===== config.mk =====
export PLATFORM = asap7
export DESIGN_NAME = contador_sweep_ctrl
export DESIGN_NICKNAME = d
export VERILOG_FILES = /design/src/rtl/contador_sweep_ctrl.sv
export SDC_FILE = /design/constraint.sdc
export NUM_CORES = 1
export LEC_CHECK = 0
export BUFFER_PORTS_ARGS = -buffer_cell BUFx2_ASAP7_75t_R
export CAP_MARGIN = 40
export CORE_UTILIZATION = 58
export CORNER = BC
export DETAILED_ROUTE_END_ITERATION = 10
export GPL_TIMING_DRIVEN = 0
export PLACE_DENSITY = 0.82
export RECOVER_POWER = 100
export SLEW_MARGIN = 20
export SYNTH_ARGS = -nofsm -noshare
export SYNTH_HDL_FRONTEND = slang
export SYNTH_SLANG_ARGS = --single-unit

===== constraint.sdc =====
# times in ps, capacitances in fF
create_clock -name clock -period 406 [get_ports clock]
set_input_delay 60.9 -clock clock [delete_from_list [all_inputs] [get_ports clock]]
set_output_delay 60.9 -clock clock [all_outputs]
set_load 5 [all_outputs]

===== src/rtl/contador_sweep_ctrl.sv =====
// contador_sweep_ctrl
//
// Drives an external N-bit up/down counter through a programmable triangle
// sweep. The counter is loaded with lo, counted up to hi, counted back down
// to lo, and the up+down pattern repeats num_sweeps times.
//
// Counter control encoding:
//   enable=1 load=1 -> load ref
//   enable=1 load=0 -> hold
//   enable=0        -> count down when dec=1, otherwise count up
//
// Ports
//   clock, reset     : rising-edge clock, synchronous active-high reset
//   start            : run request, sampled only in IDLE
//   abort            : cancel request, sampled in every non-IDLE state
//   lo_value         : sweep floor, latched on an accepted start
//   hi_value         : sweep peak, latched on an accepted start
//   num_sweeps       : number of up+down sweeps, latched on an accepted start
//   cnt_value        : counter value read back
//   cnt_threshold    : counter flag, high when cnt_value > cnt_ref_value
//   cnt_enable       : counter enable (combinational)
//   cnt_dec          : counter direction (combinational)
//   cnt_load         : counter load strobe (combinational)
//   cnt_ref_value    : counter load / compare value (combinational)
//   busy             : high in every state other than IDLE
//   done             : one-cycle pulse on successful completion
//   error            : one-cycle pulse on a rejected start or on overrun
//   direction        : 1 while descending, else 0
//   sweep_count      : sweeps completed in the current run
//
// Handshake: start is a level request. It is accepted on any IDLE cycle and
// ignored while busy. abort is a level request honoured on any non-IDLE
// cycle and takes priority over every other transition.
module contador_sweep_ctrl #(
  parameter int N = 32,
  parameter int S = 8
) (
  input  logic         clock,
  input  logic         reset,
  input  logic         start,
  input  logic         abort,
  input  logic [N-1:0] lo_value,
  input  logic [N-1:0] hi_value,
  input  logic [S-1:0] num_sweeps,
  input  logic [N-1:0] cnt_value,
  input  logic         cnt_threshold,
  output logic         cnt_enable,
  output logic         cnt_dec,
  output logic         cnt_load,
  output logic [N-1:0] cnt_ref_value,
  output logic         busy,
  output logic         done,
  output logic         error,
  output logic         direction,
  output logic [S-1:0] sweep_count
);

  typedef enum logic [2:0] {
    IDLE = 3'd0,
    LOAD = 3'd1,
    UP   = 3'd2,
    DOWN = 3'd3,
    DONE = 3'd4
  } state_t;

  state_t       state;
  logic [N-1:0] lo_r;
  logic [N-1:0] hi_r;
  logic [S-1:0] ns_r;

  logic         at_hi;
  logic         at_lo;
  logic         overrun;
  logic         start_ok;
  logic [S-1:0] sweep_next;

  assign at_hi      = (cnt_value == hi_r);
  assign at_lo      = (cnt_value == lo_r);
  assign start_ok   = (lo_value < hi_value) && (num_sweeps != '0);
  assign sweep_next = sweep_count + 1'b1;

  // While descending the threshold flag is legitimately high (counter above
  // lo), so the overrun guard only means something on the way up.
  assign overrun = (state == UP) && cnt_threshold && !at_hi;

  // Counter controls. The reference value follows the state regardless of
  // abort; abort (and an overrun) only suppresses motion and loading.
  always_comb begin
    cnt_enable    = 1'b1;
    cnt_load      = 1'b0;
    cnt_dec       = 1'b0;
    cnt_ref_value = hi_r;
    case (state)
      LOAD:    cnt_ref_value = lo_r;
      DOWN:    cnt_ref_value = lo_r;
      default: cnt_ref_value = hi_r;
    endcase
    if (!abort) begin
      case (state)
        LOAD: cnt_load = 1'b1;
        UP: begin
          if (!at_hi && !overrun) begin
            cnt_enable = 1'b0;
          end
        end
        DOWN: begin
          if (!at_lo) begin
            cnt_enable = 1'b0;
            cnt_dec    = 1'b1;
          end
        end
        default: ;
      endcase
    end
  end

  // FSM with registered status outputs. busy/direction/done are computed
  // from the next state so they line up with the state they describe.
  always_ff @(posedge clock) begin
    if (reset) begin
      state       <= IDLE;
      lo_r        <= '0;
      hi_r        <= '0;
      ns_r        <= '0;
      sweep_count <= '0;
      busy        <= 1'b0;
      done        <= 1'b0;
      error       <= 1'b0;
      direction   <= 1'b0;
    end else begin
      done  <= 1'b0;
      error <= 1'b0;
      if (state == IDLE) begin
        if (start) begin
          if (start_ok) begin
            lo_r        <= lo_value;
            hi_r        <= hi_value;
            ns_r        <= num_sweeps;
            sweep_count <= '0;
            state       <= LOAD;
            busy        <= 1'b1;
          end else begin
            error <= 1'b1;
          end
        end
      end else if (abort) begin
        state     <= IDLE;
        busy      <= 1'b0;
        direction <= 1'b0;
      end else begin
        case (state)
          LOAD: state <= UP;
          UP: begin
            if (overrun) begin
              error <= 1'b1;
              state <= IDLE;
              busy  <= 1'b0;
            end else if (at_hi) begin
              state     <= DOWN;
              direction <= 1'b1;
            end
          end
          DOWN: begin
            if (at_lo) begin
              sweep_count <= sweep_next;
              direction   <= 1'b0;
              if (sweep_next == ns_r) begin
                state <= DONE;
                done  <= 1'b1;
              end else begin
                state <= UP;
              end
            end
          end
          DONE: begin
            state <= IDLE;
            busy  <= 1'b0;
          end
          default: begin
            state <= IDLE;
            busy  <= 1'b0;
          end
        endcase
      end
    end
  end

endmodule


* Yosys cells after proc, flatten, opt, wreduce, memory -nomap -nowiden
Index checks and enable logic that the tools add are counted.
Operators by class: add/sub/neg operators 1, magnitude comparators 1, equal/unequal tests 16, muxes and demuxes 43, bitwise logic cells 3, reductions and logical operators 18
Operators with widths (number):
- $eq 32x32->1 | 2
- $mux 8 | 6
- $lt 32x32->1 | 1
- $mux 32 | 1
- $mux 1 | 24
- $mux 3 | 8
- $reduce_and 5->1 | 2
- $ne 3x3->1 const B | 3
- $pmux 3 s3 | 1
- $add 8x1->8 const B | 1
- $eq 8x8->1 | 1
- $reduce_and 4->1 | 2
- $reduce_bool 8->1 | 1
- $eq 3x2->1 const B | 2
- $pmux 1 s2 | 3
- $ne 5x4->1 const B | 1
- $reduce_or 5->1 | 1
- $logic_and 1x1->1 | 4
- $ne 2x2->1 const B | 2
- $ne 4x3->1 const B | 1
- $ne 4x4->1 const B | 1
- $reduce_bool 2->1 | 2
- $eq 3x1->1 const B | 1
- $logic_not 3->1 | 1
- 7 further kinds | 10
Word-level totals: bits in registers 87, bits of input ports 109, output and inout bits 47, logic and storage cells 91

* Depth between registers and ports, before layout
word-level depth 8, mapped depth 10, depth with buffers taken out 8

* Least setup slack after synthesis
OpenSTA, ideal clock, no wires.
kind input-to-output, start input cnt_value[16], end output cnt_enable, arrival 222.5 ps, data required time 345.1 ps, path slack 122.6 ps, stages on the path 7, buffers on the path 0, cells stage by stage XNOR2x2 -> OR4x1 -> OR5x1 -> OR4x1 -> NAND2x1 -> OR2x2 -> AND2x2
On the way: word-level cells in the longest chain between the ends 8, elaborated cells on any way between the ends 10, those cells by class 2 x eq/ne; 4 x mux; 4 x reduce/logical
RTL lines:
- start, declared | line 45 | input logic [N-1:0] cnt_value,
- $eq 32x32->1 | line 77 | assign at_hi = (cnt_value == hi_r);
- $logic_not 1->1 | line 84, 102
- $logic_and 1x1->1 | line 84 | assign overrun = (state == UP) && cnt_threshold && !at_hi;
- $logic_not 1->1 | line 102 | if (!at_hi && !overrun) begin
- $logic_and 1x1->1 | line 102
- $mux 1 | line 102
- $pmux 1 s2 (*) | line 99 | case (state)
- $mux 1 (*) | line 98 | if (!abort) begin
- end, declared | line 47 | output logic cnt_enable,
Mark *: on every way between the ends. The rest lies on a longest branch, timed or not.

* Worst setup path after layout
start register hi_r[16], end output cnt_enable
On the way: word-level cells in the longest chain between the ends 8
RTL lines:
- start, declared | line 68 | logic [N-1:0] hi_r;
- start signal, assigned | line 137 | hi_r <= hi_value;
- $eq 32x32->1 (*) | line 77
- $logic_not 1->1 (*) | line 84, 102
- $logic_and 1x1->1 | line 84
- $logic_not 1->1 | line 102
- $logic_and 1x1->1 (*) | line 102
- $mux 1 (*) | line 102
- $pmux 1 s2 (*) | line 99
- $mux 1 (*) | line 98
Marks and branches as above.

==> results.json <==
{
  "grt_pass1_vias": 7118,
  "cts_tree": "built",
  "critPathLaunchType": "flip-flop",
  "multi_input_area_um2": 53.89,
  "cts_setup_buffers": 0,
  "fill_cells": 817,
  "layout_commonest_cell": "BUFx2",
  "clock_path_buffers": 2,
  "grt_pass1_wl_mm": 3.495,
  "path_max_fanout": 3,
  "ys_warn_count": 1,
  "critPathKind": "flip-flop to primary output",
  "yosys-top-cells-area": "DFFHQNx1, OA211x2, OR3x1, XOR2x2, XNOR2x2",
  "synth.top_cell.area_share": 0.2848,
  "endpoint_kind": "primary output",
  "holdPathStages": 2,
  "fmax_mhz": 2891,
  "p_clk_frac": 0.227,
  "clock_sinks": 87,
  "nets": 1008,
  "yosysSeqAreaShare": 0.2848,
  "reg2reg_slack_ps": 152,
  "die_h_um": 14.39,
  "syn_area_um2": 89.07,
  "n_antenna_cell": 0,
  "ys_ff_latch": 87,
  "clkTransAtPathRegs_ps": 20,
  "tightest_slew_ps": 58.27,
  "internal_power_uw": 743.5,
  "port_buffers": 154,
  "drive_gt1_frac": 0.4956,
  "post-route-period-util": 0.8520,
  "avgSynthCellArea_um2": 0.1213,
  "drt-initial-drc-count": 183,
  "p_switching_uw": 361.3,
  "initial_core_util": 0.5928,
  "core_um2": 150.2,
  "ioPinCount": 156,
  "track_usage": 0.1322,
  "clock-root-buffer": "BUFx4",
  "hpwl_mm": 1.841,
  "hold_path_class": "primary input to flip-flop",
  "overflow": 0,
  "drv_cap": 0,
  "tns_ps": 0,
  "r2r_start": "sweep_count[0]$_SDFFE_PP0P_",
  "dr.pass1.iters": 4,
  "num_vias": 7685,
  "min_to": "state[1]$_SDFFE_PP0P_",
  "numCtsBuffers": 9,
  "num_rows": 45,
  "dp_cells": 978,
  "ant_nets": 0,
  "layout_common_cells": "BUFx2, INVx1, DFFHQNx1",
  "hold_viol": 0,
  "synth_area_leader_cell": "DFFHQNx1",
  "fin_crit_ps": 345.9,
  "hold_buffers": 0,
  "htreeDepth": 3,
  "relSlewSlack": 0.8179,
  "grt_max_degree": 14,
  "run_status": "complete, no violations",
  "vias_per_cell": 7.731,
  "fin_skew_ps": 2.965,
  "p_comb_frac": 0.413,
  "rr_worst_depth": 9,
  "fin_util": 0.6953,
  "p_seq_frac": 0.359,
  "worstHoldStart": "reset",
  "cp.arrival_ps": 285,
  "maxSlewViolCount": 0,
  "netlist_instances": 734,
  "gp_congestion": 0.6005,
  "insertion_delay_ps": 49,
  "drc": 0,
  "setup_viol": 0,
  "rsz0062_at_grt": "no",
  "regArea_um2": 25.37,
  "wl_per_cell_um": 2.325,
  "die_area_um2": 207.1,
  "switching_share": 0.3270,
  "cts_resized": 0,
  "drt-total-wl_mm": 2.311,
  "power_density_mw_per_mm2": 10580,
  "cp_data_required_time_ps": 345,
  "syn-num-nets": 843,
  "ir_drop_mv": 3.504,
  "ys_types": 41,
  "reg2reg_to": "state[2]$_SDFFE_PP0P_",
  "fin_cells": 994,
  "die_w_um": 14.39,
  "total_leakage_power_nw": 68.09,
  "area_growth_syn_to_layout_pct": 17.29
}
-- cells by family after synthesis --
family,after synthesis,synth area share
AO/OA/AOI/OAI,210,0.2716
buffers and inverters,177,0.1095
AND/OR/NAND/NOR,176,0.1830
flip-flops,87,0.2848
XOR/XNOR,82,0.1481
adder cells (fa/ha/maj),2,0.002946
-- area by class of cell --
class / count / area share
Timing Repair Buffer: 154 / 0.1075
Tap cell: 90 / 0.02512
Sequential cell: 87 / 0.2428
Inverter: 133 / 0.05583
Multi-Input combinational cell: 470 / 0.5158
Buffer: 44 / 0.03182
Clock buffer: 16 / 0.02107
-- sequential cells by signal, indices dropped and copies added, names as in the netlist --
register and flops:
busy 1, direction 1, done 1, error 1, hi_r 32, lo_r 32
ns_r 8, state 3, sweep_count 8
-- worst max path at each step --
stage                          start    endpoint  cells after the start
3_5_place_dp            cnt_value[2]  cnt_enable                      9
6_report       hi_r[16]$_SDFFE_PP0P_  cnt_enable                      8
3_3_place_gp            cnt_value[2]  cnt_enable                      9
2_1_floorplan          cnt_value[16]  cnt_enable                      7
4_1_cts        hi_r[16]$_SDFFE_PP0P_  cnt_enable                      8
5_1_grt        hi_r[16]$_SDFFE_PP0P_  cnt_enable                      8
-- synth_stat cells (all sizes together) --
library cell	number
OR2	3
AO32	1
OA31	1
AND3	12
OA222	2
OR5	4
OAI22	4
OR3	81
AOI22	7
NAND3	1
AND5	2
DFFHQN	87
AO221	7
OA211	85
OA21	42
AO222	2
AND4	19
AO21	40
XOR2	43
OR4	12
AO211	2
AOI211	3
OAI21	4
BUF	44
AO22	4
MAJ	2
INV	133
AO33	1
OA22	4
NAND2	14
NOR2	16
AOI21	1
NOR3	2
AND2	10
XNOR2	39
-- power by group through the flow --
stage          Combinational (mW)  Clock, mW  Sequential, mW
6_report                    0.456      0.251           0.397
5_1_grt                     0.469      0.259           0.399
4_1_cts                     0.461      0.249           0.397
3_5_place_dp                0.459          0           0.410
3_3_place_gp                0.456          0           0.409
2_1_floorplan               0.354          0           0.407
-- per-stage QoR --
stage                     power, mW  setup slack [ps]  hold WS (ps)  area, um^2
after floorplan              0.7606             122.6         50.43       89.07
after global placement       0.8651             82.87         52.89       102.9
after detailed placement     0.8690             83.24         53.42       102.9
after CTS                     1.108             61.94         24.56       105.1
after global routing          1.128             53.43         23.55       104.5
final                         1.105             60.10         25.11       104.5
-- routing by layer --
layer,vias to the layer above,part of all wire,wire (um),GRT usage
M1,2884,-,-,-
M2,3995,0.34,779,0.2903
M3,688,0.48,1106,0.2650
M4,118,0.13,308,0.04074
M5,0,0.050,115,0.04777
M6,0,0,0,0
M7,-,0,0,0
-- worst max-delay path: stages (launching register included) --
cell and delay [ps]:
DFFHQNx1 44, XNOR2x2 29, OR4x1 26, OR5x1 36
OR4x1 32, NAND2x1 12, OR2x2 17, AND2x2 18
BUFx2 21
Power figures use the tool's default switching activity.
